### src/rtl/mem_word_ctrl.sv
// Word access controller: splits one 16-bit read or write into two byte accesses
// at A and A+1 on an 8-bit registered-read memory port.
module mem_word_ctrl #(
  parameter int unsigned BIG_ENDIAN = 1
) (
  input  logic        ctrl_clk,
  input  logic        ctrl_rst,
  input  logic        ctrl_req,
  input  logic        ctrl_we,
  input  logic [15:0] ctrl_addr,
  input  logic [15:0] ctrl_wdata,
  output logic [15:0] ctrl_rdata,
  output logic        ctrl_busy,
  output logic        ctrl_done,
  output logic [15:0] ctrl_mem_addr,
  output logic [7:0]  ctrl_mem_wdata,
  output logic        ctrl_mem_rd_en,
  output logic        ctrl_mem_wr_en,
  input  logic [7:0]  ctrl_mem_rdata
);

  typedef enum logic [2:0] {
    StIdle,
    StRd0,
    StRd1,
    StRd2,
    StWr0,
    StWr1,
    StDone
  } state_e;

  state_e      state_q, state_d;
  logic [15:0] addr_q;
  logic [15:0] wdata_q;
  logic [7:0]  byte_q;
  logic [15:0] rdata_q;
  logic [15:0] addr_inc;

  assign addr_inc = addr_q + 16'd1;

  always_ff @(posedge ctrl_clk or posedge ctrl_rst) begin
    if (ctrl_rst) begin
      state_q <= StIdle;
      addr_q  <= 16'h0000;
      wdata_q <= 16'h0000;
      byte_q  <= 8'h00;
      rdata_q <= 16'h0000;
    end else begin
      state_q <= state_d;
      if (state_q == StIdle && ctrl_req) begin
        addr_q  <= ctrl_addr;
        wdata_q <= ctrl_wdata;
      end
      // Memory returns byte A during RD1 and byte A+1 during RD2.
      if (state_q == StRd1) begin
        byte_q <= ctrl_mem_rdata;
      end
      if (state_q == StRd2) begin
        rdata_q <= (BIG_ENDIAN != 0) ? {byte_q, ctrl_mem_rdata} : {ctrl_mem_rdata, byte_q};
      end
    end
  end

  always_comb begin
    state_d = state_q;
    unique case (state_q)
      StIdle: begin
        if (ctrl_req) begin
          state_d = ctrl_we ? StWr0 : StRd0;
        end
      end
      StRd0:   state_d = StRd1;
      StRd1:   state_d = StRd2;
      StRd2:   state_d = StDone;
      StWr0:   state_d = StWr1;
      StWr1:   state_d = StDone;
      StDone:  state_d = StIdle;
      default: state_d = StIdle;
    endcase
  end

  // Memory-side outputs decode registered state only; nothing depends on ctrl_req.
  always_comb begin
    ctrl_mem_addr  = 16'h0000;
    ctrl_mem_wdata = 8'h00;
    ctrl_mem_rd_en = 1'b0;
    ctrl_mem_wr_en = 1'b0;
    unique case (state_q)
      StRd0: begin
        ctrl_mem_addr  = addr_q;
        ctrl_mem_rd_en = 1'b1;
      end
      StRd1: begin
        ctrl_mem_addr  = addr_inc;
        ctrl_mem_rd_en = 1'b1;
      end
      StWr0: begin
        ctrl_mem_addr  = addr_q;
        ctrl_mem_wdata = (BIG_ENDIAN != 0) ? wdata_q[15:8] : wdata_q[7:0];
        ctrl_mem_wr_en = 1'b1;
      end
      StWr1: begin
        ctrl_mem_addr  = addr_inc;
        ctrl_mem_wdata = (BIG_ENDIAN != 0) ? wdata_q[7:0] : wdata_q[15:8];
        ctrl_mem_wr_en = 1'b1;
      end
      default: begin
        ctrl_mem_addr  = 16'h0000;
        ctrl_mem_wdata = 8'h00;
      end
    endcase
  end

  assign ctrl_rdata = rdata_q;
  assign ctrl_busy  = (state_q != StIdle);
  assign ctrl_done  = (state_q == StDone);

endmodule

### config.mk
export PLATFORM = asap7
export DESIGN_NAME = mem_word_ctrl
export DESIGN_NICKNAME = d
export VERILOG_FILES = /design/src/rtl/mem_word_ctrl.sv
export SDC_FILE = /design/constraint.sdc
export NUM_CORES = 1
export LEC_CHECK = 0
export ABC_CLOCK_PERIOD_IN_PS = 405
export BUFFER_PORTS_ARGS = -buffer_cell BUFx2_ASAP7_75t_R
export CAP_MARGIN = 20
export CORE_ASPECT_RATIO = 1.5
export CORE_UTILIZATION = 40
export CORNER = BC
export CTS_BUF_LIST = BUFx8_ASAP7_75t_R
export DETAILED_ROUTE_END_ITERATION = 6
export PLACE_DENSITY_LB_ADDON = 0.3
export REMOVE_ABC_BUFFERS = 1
export SLEW_MARGIN = 20
export SYNTH_ARGS = -nofsm -noshare
export SYNTH_HDL_FRONTEND = slang
export SYNTH_SLANG_ARGS = --single-unit
### constraint.sdc
# times in ps, capacitances in fF
create_clock -name ctrl_clk -period 405 [get_ports ctrl_clk]
set_input_delay 40.5 -clock ctrl_clk [delete_from_list [all_inputs] [get_ports ctrl_clk]]
set_output_delay 40.5 -clock ctrl_clk [all_outputs]
set_load 2 [all_outputs]
# Word-level counts from Yosys, hierarchy flattened
# Index checks and enable logic that the tools add are counted.
word_totals:
  ff_bits: 59
  in_bits: 44
  out_inout_bits: 44
  word_cells: 28
classes:
  addsub: 1
  n_eq_ne: 7
  n_mux: 7
  n_reduce_logical: 8
ops:
  columns: ["cell", "n"]
  rows:
  - ["16-bit case mux with 2 select lines", 1]
  - ["16-bit by 1-bit adder with 16-bit output (second input constant)", 1]
  - ["8-bit case mux with 2 select lines", 1]
  - ["3-bit case mux with 5 select lines", 1]
  - ["2-bit OR reduction", 5]
  - ["3-bit equality test (second input constant)", 3]
  - ["3-bit by 2-bit equality test with 1-bit output (second input constant)", 2]
  - ["3-bit 2-to-1 mux", 2]
  - ["3-bit by 1-bit equality test with 1-bit output (second input constant)", 1]
  - ["3-bit logical NOT", 1]
  - ["3-bit nonzero test", 1]
  - ["1-bit 2-to-1 mux", 2]
  - ["2-bit != test (second input constant)", 1]
  - ["1-bit logical AND", 1]

# Depth between registers and ports, before layout
# Gate-level depths: netlist (run 1).
logic_depth:
  word_depth: 3
  ltp_mapped: 8
  mapped_depth_nobuf: 5

# Worst setup path after synthesis (run 1)
# No wires, ideal clock.
synth_path:
  kind: "register to output"
  start: "reg addr_q[3]"
  end: "out ctrl_mem_addr[10]"
  t_arrival_ps: 195.0
  path_slack_ps: 169.5
  path_stages_with_launch: 6
  cell_sequence: "DFFASRHQNx1 -> OR5x1 -> OR3x2 -> OR3x1 -> OR4x1 -> OAI21x1"
synth_between:
  elab_chain_len: 2
synth_rtl:
  columns: ["item", "line_no", "rtl"]
  rows:
  - ["start, declared", "33", "logic [15:0] addr_q;"]
  - ["start signal, assigned", "51", "addr_q <= ctrl_addr;"]
  - ["16-bit by 1-bit adder with 16-bit output", "39", "assign addr_inc = addr_q + 16'd1;"]
  - ["16-bit case mux with 2 select lines", "88", "unique case (state_q)"]
  - ["end, declared", "15", "output logic [15:0] ctrl_mem_addr,"]
# Every way passes these cells.

# Worst setup path in the final report (run 1)
layout_path:
  start: "reg state_q[2]"
  end: "out ctrl_mem_addr[12]"
layout_between:
  elab_chain_len: 3
layout_rtl:
  columns: ["item", "line_no", "rtl"]
  rows:
  - ["start, declared", "32", "state_e state_q, state_d;"]
  - ["start signal, assigned", "43", "state_q <= StIdle;"]
  - ["start signal, assigned", "49", "state_q <= state_d;"]
  - ["3-bit equality test, or another cell as far along", "88", null]
  - ["2-bit OR reduction (no source line)", null, null]
  - ["16-bit case mux with 2 select lines *", "88", null]
# Mark *: on every way between the ends. The rest lies on a longest branch, timed or not.

==> results.cfg, run 1 <==
[die]
die-height_um = 15.1
die-area_um2 = 163
num_rows = 48
die_w_um = 10.8
design.core.area_um2 = 113
start_util_pct = 40.8
io_pins = 88

[clock_network]
clkLatencyLatePin_ps = 39
ctsRootBufferMaster = BUFx8
cts.sinks = 59
cts_tree = built
cts_resized = 0
cts_setup_buffers = 0
htree_levels = 3
path_clk_slew_ps = 11
holdBufCountCts = 0
cts.path.max_buffers = 2
cts_buffers = 9

[placement]
dpl.hpwl_um = 678
io_buffers = 87
place_inst = 546
gp_routability_congestion = 0.543

[power_and_ir_drop]
intPower_mw = 0.936
p_clk_share_pct = 14.3
totalPowerFinal_mw = 1.49
seq_power_share_pct = 33.7
p_comb_share_pct = 52.0
p_sw_mw = 0.558
switching_share_pct = 37.3
p_leak_nw = 29.4
ir_drop_mv = 5.49
powerDensity_mw_per_mm2 = 25500

[grt]
grt_overflow_total = 0
grt_use_m4_pct = 2.76
grt_use_m2_pct = 14.6
grt_max_degree = 60
m3_usage_pct = 14.5
grtUsageTotal_pct = 7.18
grt_pass1_wl_um = 1470
grt_pass1_vias = 3117
top_usage_layer = M2

[sta]
finClkSkew_ps = 1.89
relSlewSlack_pct = 36.0
hold_violations = 0
fmax_mhz = 3150
fin_crit_ps = 318
report.final.slew_viol_count = 0
rsz0062_at_grt = false
max_slew.worst_pin.slew_ps = 205
finalSetupViolCount = 0
finalSetupTns_ps = 0
min_period_over_period_pct = 78.5

[detailed_routing]
ant_nets = 0
drt_iter0_drc = 71
routedWlPerCell_um = 1.62
drc_errors = 0
num_vias = 3281
drt-total-wl_um = 909
first_pass_iters = 2
viasPerCell = 5.85

[final_layout]
n_fill_cell = 662
diodes = 0
layout-drive-gt1-share_pct = 43.2
multi_input_area_um2 = 20.4
area_delta_synth_final_pct = 27.4
fin_cells = 561
regArea_um2 = 22.4
finish.net_count = 505

[critical_path]
crit_arrival_ps = 277
critPathRequiredTime_ps = 365
cp-endpoint = ctrl_mem_addr[12]
r2r_end = addr_q[3]$_DFFE_PP0P_
rr_worst_depth = 5
cp-startpoint = state_q[2]$_DFFE_PP0P_
cp_max_fo = 18
startpoint_type = register
critPathKind = reg -> out
r2r_slack_ps = 140
rr_startpoint = state_q[1]$_DFFE_PP0P_
endpoint_kind = output pin

[synth]
seq_area_frac_synth_pct = 48.6
postSynthCellCount = 323
ys_seq_elements = 59
syn_area_um2 = 46.0
syn_area_per_cell_um2 = 0.142
synth_cell_type_count = 27
synth_warnings = 1

[run_status]
status = complete, no violations

[job]
cap_viol_max_count = 0

[hold_path]
hold_class = in -> reg
-- registers in the layout, indices dropped and copies added (netlist names) --
register	count
addr_q	16
ctrl_rdata	16
wdata_q	16
byte_q	8
state_q	3
-- power groups by stage --
stage	Combinational [mW]	Clock, mW	Sequential (mW)
finish	0.777	0.214	0.503
global route	0.817	0.225	0.511
CTS	0.783	0.217	0.503
detailed placement	0.780	0	0.507
global placement	0.774	0	0.506
floorplan	0.600	0	0.507
-- through the flow --
| stage | setup WS (ps) | hold WS [ps] | util [%] | area (um^2) |
|---|---|---|---|---|
| final | 87.2 | 14.8 | 52.0 | 58.6 |
| after global routing | 75.3 | 13.3 | 52.0 | 58.6 |
| after CTS | 86.9 | 14.4 | 52.0 | 58.6 |
| after detailed placement | 131 | 48.1 | 50.0 | 56.4 |
| after global placement | 135 | 48.1 | 50.0 | 56.4 |
| after floorplan | 45.5 | 45.4 | - | 46.9 |
-- placed cells by master (no fill, tap or decap), types with 11 or more instances in the layout --
cell type    Yosys  final
BUFx8            0     12
OR2x2           12     12
BUFx2           16     87
DFFASRHQNx1     59     59
OA21x2          64     64
AO21x1          11     11
INVx1           34     34
NAND2x1         58     58
TIEHIx1          1     59
OAI21x1         11     11
-- logic make-up after synthesis --
family | after synthesis | share of synthesized area, %
flops | 59 | 48.6
compound gates | 103 | 23.6
simple gates | 102 | 20.0
buf+inv | 56 | 7.03
xor+xnor | 2 | 0.697
other cells | 1 | 0.0951
-- cells in the mapped netlist --
cell	n	area share (%)
OR2x2	12	2.3
NAND2x1	58	11
BUFx3	3	0.57
BUFx4f	1	0.25
BUFx6f	1	0.32
NOR3x1	2	0.70
AO21x1	11	2.1
OR3x1	10	1.9
OAI22x1	1	0.32
OA211x2	9	2.3
OA21x2	64	14
XOR2x2	2	0.70
TIEHIx1	1	0.095
OR3x2	1	0.22
NOR2x1	2	0.38
AO32x1	1	0.25
INVx1	34	3.2
INVx2	1	0.13
AOI21x1	5	1.3
BUFx2	16	2.5
OR5x1	1	0.25
OAI21x1	11	2.8
OR4x1	6	1.3
AND2x2	6	1.1
DFFASRHQNx1	59	49
AOI211x1	1	0.38
AND3x1	4	0.76
-- final cells by class --
type	instances	share of cell area [%]
clock buffers	12	3.58
clock inverters	3	0.274
inverters	35	2.66
multi-input cells	207	34.8
flip-flops and latches	59	38.2
well taps	96	4.78
tie cells	59	4.40
repair buffers	90	11.4
-- per-layer routing --
layer | up-vias | wire, um
M5 | 0 | 61
M4 | 59 | 78
M3 | 164 | 456
M1 | 1279 | -
M2 | 1779 | 312
M7 | - | 0
M6 | 0 | 0
-- worst max-delay path: stages (launching register included) --
cell and delay (ps):
DFFASRHQNx1 61, INVx2 15, OR3x1 22, BUFx3 25
NAND2x1 54, AOI21x1 24, OAI22x1 14, BUFx2 18
-- how the worst min path moves through the flow --
stage / startpoint / end / slack [ps] / cells past startpoint
after floorplan: ctrl_wdata[0] / wdata_q[0]$_DFFE_PP0P_ / 45 / 1
after global placement: wdata_q[5]$_DFFE_PP0P_ / wdata_q[5]$_DFFE_PP0P_ / 48 / 2
after detailed placement: wdata_q[3]$_DFFE_PP0P_ / wdata_q[3]$_DFFE_PP0P_ / 48 / 2
after CTS: ctrl_wdata[11] / wdata_q[11]$_DFFE_PP0P_ / 14 / 2
after global routing: ctrl_wdata[1] / wdata_q[1]$_DFFE_PP0P_ / 13 / 2
final: ctrl_wdata[3] / wdata_q[3]$_DFFE_PP0P_ / 15 / 2
No activity file was read; power rests on OpenSTA's default activity.
==> run 2: changes to the inputs <==
--- a/config.mk
+++ b/config.mk
@@ -5,7 +5,8 @@
 export SDC_FILE = /design/constraint.sdc
 export NUM_CORES = 1
 export LEC_CHECK = 0
-export ABC_CLOCK_PERIOD_IN_PS = 405
+export ABC_AREA = 1
+export ABC_CLOCK_PERIOD_IN_PS = 270
 export BUFFER_PORTS_ARGS = -buffer_cell BUFx2_ASAP7_75t_R
 export CAP_MARGIN = 20
 export CORE_ASPECT_RATIO = 1.5
==> constraint.sdc (replaced) <==
# times in ps, capacitances in fF
create_clock -name ctrl_clk -period 270 [get_ports ctrl_clk]
set_input_delay 27 -clock ctrl_clk [delete_from_list [all_inputs] [get_ports ctrl_clk]]
set_output_delay 27 -clock ctrl_clk [all_outputs]
set_load 2 [all_outputs]
==> results.cfg, run 2 <==
[final_layout]
area_delta_synth_final_pct = 30.0
diodes = 0
finish.net_count = 553
layout-drive-gt1-share_pct = 30.5
layout_common_cells = 91 x BUFx2, 59 x AO21x1, 59 x DFFASRHQNx1, 59 x TIEHIx1, 51 x INVx1
mostFrequentLayoutCell = BUFx2

[synth]
synth_cell_type_count = 28
yosys.area.top_type = DFFASRHQNx1
synth-async-reset-ratio_pct = 100
synthTopCellsByArea = DFFASRHQNx1 47%, AO21x1 11%, AND3x1 7.3%
syn_area_um2 = 47.7
ys_seq_elements = 59
syn_area_per_cell_um2 = 0.136
seq_area_frac_synth_pct = 46.9
synth_commonest_cells = 59 x AO21x1, 59 x DFFASRHQNx1, 52 x INVx1, 40 x AND3x1, 37 x NOR2x1
postSynthCellCount = 352
yosysTopAreaCellShare_pct = 46.9
synth_warnings = 1
yosys_most_used_dff = DFFASRHQNx1

[detailed_routing]
drt_iter0_drc = 81
ant_nets = 0
first_pass_iters = 3
drt-total-wl_um = 983
routedWlPerCell_um = 1.61
num_vias = 3526
viasPerCell = 5.76
drc_errors = 0

[clock_network]
ctsRootBufferMaster = BUFx8
htree_levels = 3
cts.path.max_buffers = 2
path_clk_slew_ps = 11
cts.sinks = 59
clkLatencyLatePin_ps = 39
cts_tree = built
cts_buffers = 9

[die]
die-height_um = 15.4
start_util_pct = 40.7
die-area_um2 = 168
design.core.area_um2 = 117
io_pins = 88
num_rows = 49
die_w_um = 10.9

[grt]
grt_max_degree = 49
grt_overflow_total = 0
grt_pass1_wl_um = 1590
grtUsageTotal_pct = 7.42
grt_pass1_vias = 3412

[sta]
finClkSkew_ps = 1.84
finalSetupTns_ps = 0
hold_violations = 0
max_slew.worst_pin.slew_ps = 103
finalSetupViolCount = 0
relSlewSlack_pct = 67.9
report.final.slew_viol_count = 0
min_period_over_period_pct = 96.5
whs_ps = 1.71
fin_crit_ps = 260
rsz0062_at_grt = false
fmax_mhz = 3840

[critical_path]
endpoint_kind = output pin
crit_arrival_ps = 233
critPathRequiredTime_ps = 243
critPathKind = reg -> out
cp_max_fo = 12
startpoint_type = register

[power_and_ir_drop]
powerDensity_mw_per_mm2 = 33900
ir_drop_mv = 7.52
totalPowerFinal_mw = 2.10
p_leak_nw = 28.9

[job]
cap_viol_max_count = 0

[hold_path]
hold_class = in -> reg

[placement]
gp_routability_congestion = 0.523
io_buffers = 87
dpl.hpwl_um = 742

[run_status]
status = complete, no violations
-- run 2: cell types whose count changed after synthesis, moves of 11 or more --
cell | previous run | this run
NOR2x1 | 2 | 37
AO21x1 | 11 | 59
OR2x2 | 12 | 1
AND3x1 | 4 | 40
INVx1 | 34 | 52
OA21x2 | 64 | 6
NAND2x1 | 58 | 29
-- run 2: final timing paths --
kind	from	endpoint	slack, ps	cells past startpoint
worst min register to register	wdata_q[14]$_DFFE_PP0P_	wdata_q[14]$_DFFE_PP0P_	47	2
min in group asynchronous	ctrl_rst	addr_q[6]$_DFFE_PP0P_	6	3
worst max register to register	state_q[2]$_DFFE_PP0P_	addr_q[1]$_DFFE_PP0P_	59	5
max in group asynchronous	ctrl_rst	wdata_q[11]$_DFFE_PP0P_	200	4
worst max-delay path	state_q[2]$_DFFE_PP0P_	ctrl_mem_addr[8]	10	6
worst min-delay path	ctrl_addr[1]	addr_q[1]$_DFFE_PP0P_	2	2
-- run 2: timing repair --
item / CTS / global route
hold buffers: 1 / 3
resized for setup: 1 / 1
setup buffers: 4 / 5
setup endpoints to repair: 10 / 4
pin swaps: 0 / 0
endpoints found under the hold margin: 11 / 3
-- run 2: cells by family after synthesis --
group | after synthesis | share of synthesized area [%]
AO/OA/AOI/OAI | 93 | 19.3
XOR/XNOR | 8 | 2.69
buffers and inverters | 75 | 8.80
flip-flops | 59 | 46.9
other | 1 | 0.0917
AND/OR/NAND/NOR | 116 | 22.2
-- run 2: cell type report --
type / instances / area (um^2)
clock buffers: 10 / 1.75
fillers: 688 / 55.1
flip-flops and latches: 59 / 22.4
multi-input cells: 217 / 21.2
inverters: 56 / 2.57
well taps: 98 / 2.86
tie cells: 59 / 2.58
repair buffers: 107 / 8.21
clock inverters: 6 / 0.467
-- run 2: worst max-delay path, cell delays in order, from the launching register on --
cell	delay, ps
DFFASRHQNx1	63
INVx4	12
NOR2x2	20
AOI22x1	42
OA21x2	29
NOR2x2	7
BUFx2	16
-- run 2: where the power goes --
part           leakage, nW  switching (mW)  total [mW]  internal, mW
logic                 20.4           0.617        1.14         0.521
registers             6.71           0.110       0.651         0.541
clock network         1.85           0.137       0.316         0.178
total                 28.9           0.864        2.10          1.24
-- run 2: metrics by stage --
stage                     setup slack (ps)  instances  util (%)  area, um^2
after global routing                 0.674        612      52.9        62.0
after floorplan                       37.3        391         -        48.6
after global placement                29.8        583      49.9        58.5
final                                 9.52        612      52.9        62.0
after CTS                             2.19        604      52.3        61.3
after detailed placement              25.3        583      49.9        58.5
-- run 2: metal layers --
metal  vias to the layer above  wire length [um]  global-route usage (%)
M7                           -                 0                       0
M1                        1396                 -                       -
M5                           0                51                    3.23
M4                          52                66                    2.34
M2                        1907               362                    15.1
M3                         171               503                    15.5
M6                           0                 0                       0
==> run 3: changes to the inputs <==
--- a/config.mk
+++ b/config.mk
@@ -5,7 +5,6 @@
 export SDC_FILE = /design/constraint.sdc
 export NUM_CORES = 1
 export LEC_CHECK = 0
-export ABC_AREA = 1
 export ABC_CLOCK_PERIOD_IN_PS = 270
 export BUFFER_PORTS_ARGS = -buffer_cell BUFx2_ASAP7_75t_R
 export CAP_MARGIN = 20
==> results.cfg, run 3 (synthesis results as in run 1) <==
[grt]
grt_pass1_wl_um = 1470
grt_overflow_total = 0
grt_max_degree = 60
grt_pass1_vias = 3198
grtUsageTotal_pct = 7.20

[clock_network]
cts.sinks = 59
ctsRootBufferMaster = BUFx8
clkLatencyLatePin_ps = 40
cts.path.max_buffers = 2
path_clk_slew_ps = 11
cts_tree = built
htree_levels = 3
cts_buffers = 9

[power_and_ir_drop]
switching_share_pct = 37.4
p_leak_nw = 31.5
intPower_mw = 1.44
ir_drop_mv = 6.87
seq_power_share_pct = 31.1
p_comb_share_pct = 55.0
p_sw_mw = 0.864
p_clk_share_pct = 13.9
powerDensity_mw_per_mm2 = 37900

[detailed_routing]
num_vias = 3381
first_pass_iters = 3
drc_errors = 0
drt_iter0_drc = 60
drt-total-wl_um = 925
viasPerCell = 5.75
ant_nets = 0
routedWlPerCell_um = 1.57

[critical_path]
rr_worst_depth = 5
crit_arrival_ps = 240
max_stage_delay_ps = 42
rr_startpoint = state_q[2]$_DFFE_PP0P_
r2r_end = wdata_q[6]$_DFFE_PP0P_
cp_slowest_cell = DFFASRHQNx1
critPathRequiredTime_ps = 243
critPathKind = reg -> out
r2r_slack_ps = 58
path_cells = OR5x1 -> OR3x2 -> BUFx6f -> OR3x1 -> OA21x2 -> NOR2x1 -> BUFx3
cp_max_fo = 7
endpoint_kind = output pin
startpoint_type = register

[final_layout]
diodes = 0
fin_cells = 588
layout_common_cells = 94 x BUFx2, 64 x OA21x2, 59 x DFFASRHQNx1, 59 x TIEHIx1, 57 x NAND2x1
area_delta_synth_final_pct = 32.5
mostFrequentLayoutCell = BUFx2
finish.net_count = 531
final_util_pct = 54.1
layout-drive-gt1-share_pct = 46.5

[sta]
fin_crit_ps = 267
fmax_mhz = 3750
max_slew.worst_pin.slew_ps = 198
relSlewSlack_pct = 38.0
worst_slack_ps = 3.39
min_period_over_period_pct = 98.7
report.final.slew_viol_count = 0
rsz0062_at_grt = true
hold_violations = 0
finClkSkew_ps = 2.14
finalSetupViolCount = 0

[placement]
io_buffers = 87
place_inst = 556
preCtsSetupSlack_ps = 28.9
gp_routability_congestion = 0.528
dpl.hpwl_um = 673

[hold_path]
worstHoldStart = ctrl_addr[15]
hold-path-cell-count = 2
hold_class = in -> reg
hold_end = addr_q[15]$_DFFE_PP0P_

[job]
cap_viol_max_count = 0

[die]
num_rows = 48
design.core.area_um2 = 113
die-area_um2 = 163
die-height_um = 15.1
io_pins = 88
start_util_pct = 40.8
die_w_um = 10.8

[run_status]
status = complete, no violations
run 3: cell count changes in the layout (fill, tap and decap cells not counted), moves of 8 or more:
cell	delta
AND3x1	-36
AO21x1	-48
INVx1	-17
NAND2x1	+29
NOR2x1	-34
OA211x2	+8
OA21x2	+58
OR2x2	+11
OR3x1	+10
run 3: critical path, delay by kind of cell (launching register included):
kind	cells	cell delay, ps
simple gates	4	108
buf+inv	2	31
flops	1	42
compound gates	1	19
run 3: layer usage:
layer	GRT usage (%)	wire, um	vias to the layer above
M4	3.72	89	60
M2	13.8	308	1828
M3	14.5	468	161
M6	0	0	0
M7	0	0	-
M1	-	-	1332
M5	3.38	58	0
run 3: how the worst max path moves through the flow:
| stage | slack, ps | cells after the start | end | startpoint |
|---|---|---|---|---|
| global route | -3 | 6 | ctrl_mem_addr[10] | addr_q[0]$_DFFE_PP0P_ |
| global placement | 32 | 6 | ctrl_mem_addr[10] | addr_q[4]$_DFFE_PP0P_ |
| floorplan | -89 | 4 | addr_q[0]$_DFFE_PP0P_ | state_q[0]$_DFFE_PP0P_ |
| detailed placement | 29 | 6 | ctrl_mem_addr[10] | addr_q[4]$_DFFE_PP0P_ |
| CTS | -0.2 | 7 | ctrl_mem_addr[15] | addr_q[4]$_DFFE_PP0P_ |
| finish | 3 | 7 | ctrl_mem_addr[15] | addr_q[4]$_DFFE_PP0P_ |
run 3: final cells by class:
type	count	area, um^2
clock buffers	11	1.92
well taps	96	2.80
inverters	35	1.56
multi-input cells	207	20.5
flip-flops and latches	59	22.4
repair buffers	116	8.89
tie cells	59	2.58
fillers	647	51.7
clock inverters	5	0.335
run 3: power groups by stage:
stage / Clock, mW / Sequential, mW / Combinational [mW]
final: 0.322 / 0.717 / 1.27
after global routing: 0.336 / 0.726 / 1.33
after CTS: 0.326 / 0.718 / 1.27
after detailed placement: 0 / 0.731 / 1.23
after global placement: 0 / 0.729 / 1.22
after floorplan: 0 / 0.760 / 0.900
run 3: what timing repair did:
action                                  CTS  global route
resized for setup                         4             2
hold buffers                              3             8
endpoints found under the setup margin   14             4
setup buffers                             4             1
endpoints found under the hold margin     3             8
pin swaps                                 6             2
run 3: per-stage QoR:
stage | hold slack, ps | area (um^2) | TNS, ps | power [mW]
CTS | 0.0433 | 60.3 | -0.398 | 2.31
finish | 1.58 | 61.0 | 0 | 2.31
floorplan | 31.9 | 46.9 | -3640 | 1.66
global route | 0.00428 | 61.0 | -6.80 | 2.39
global placement | 43.4 | 57.2 | 0 | 1.95
detailed placement | 43.5 | 57.2 | 0 | 1.96
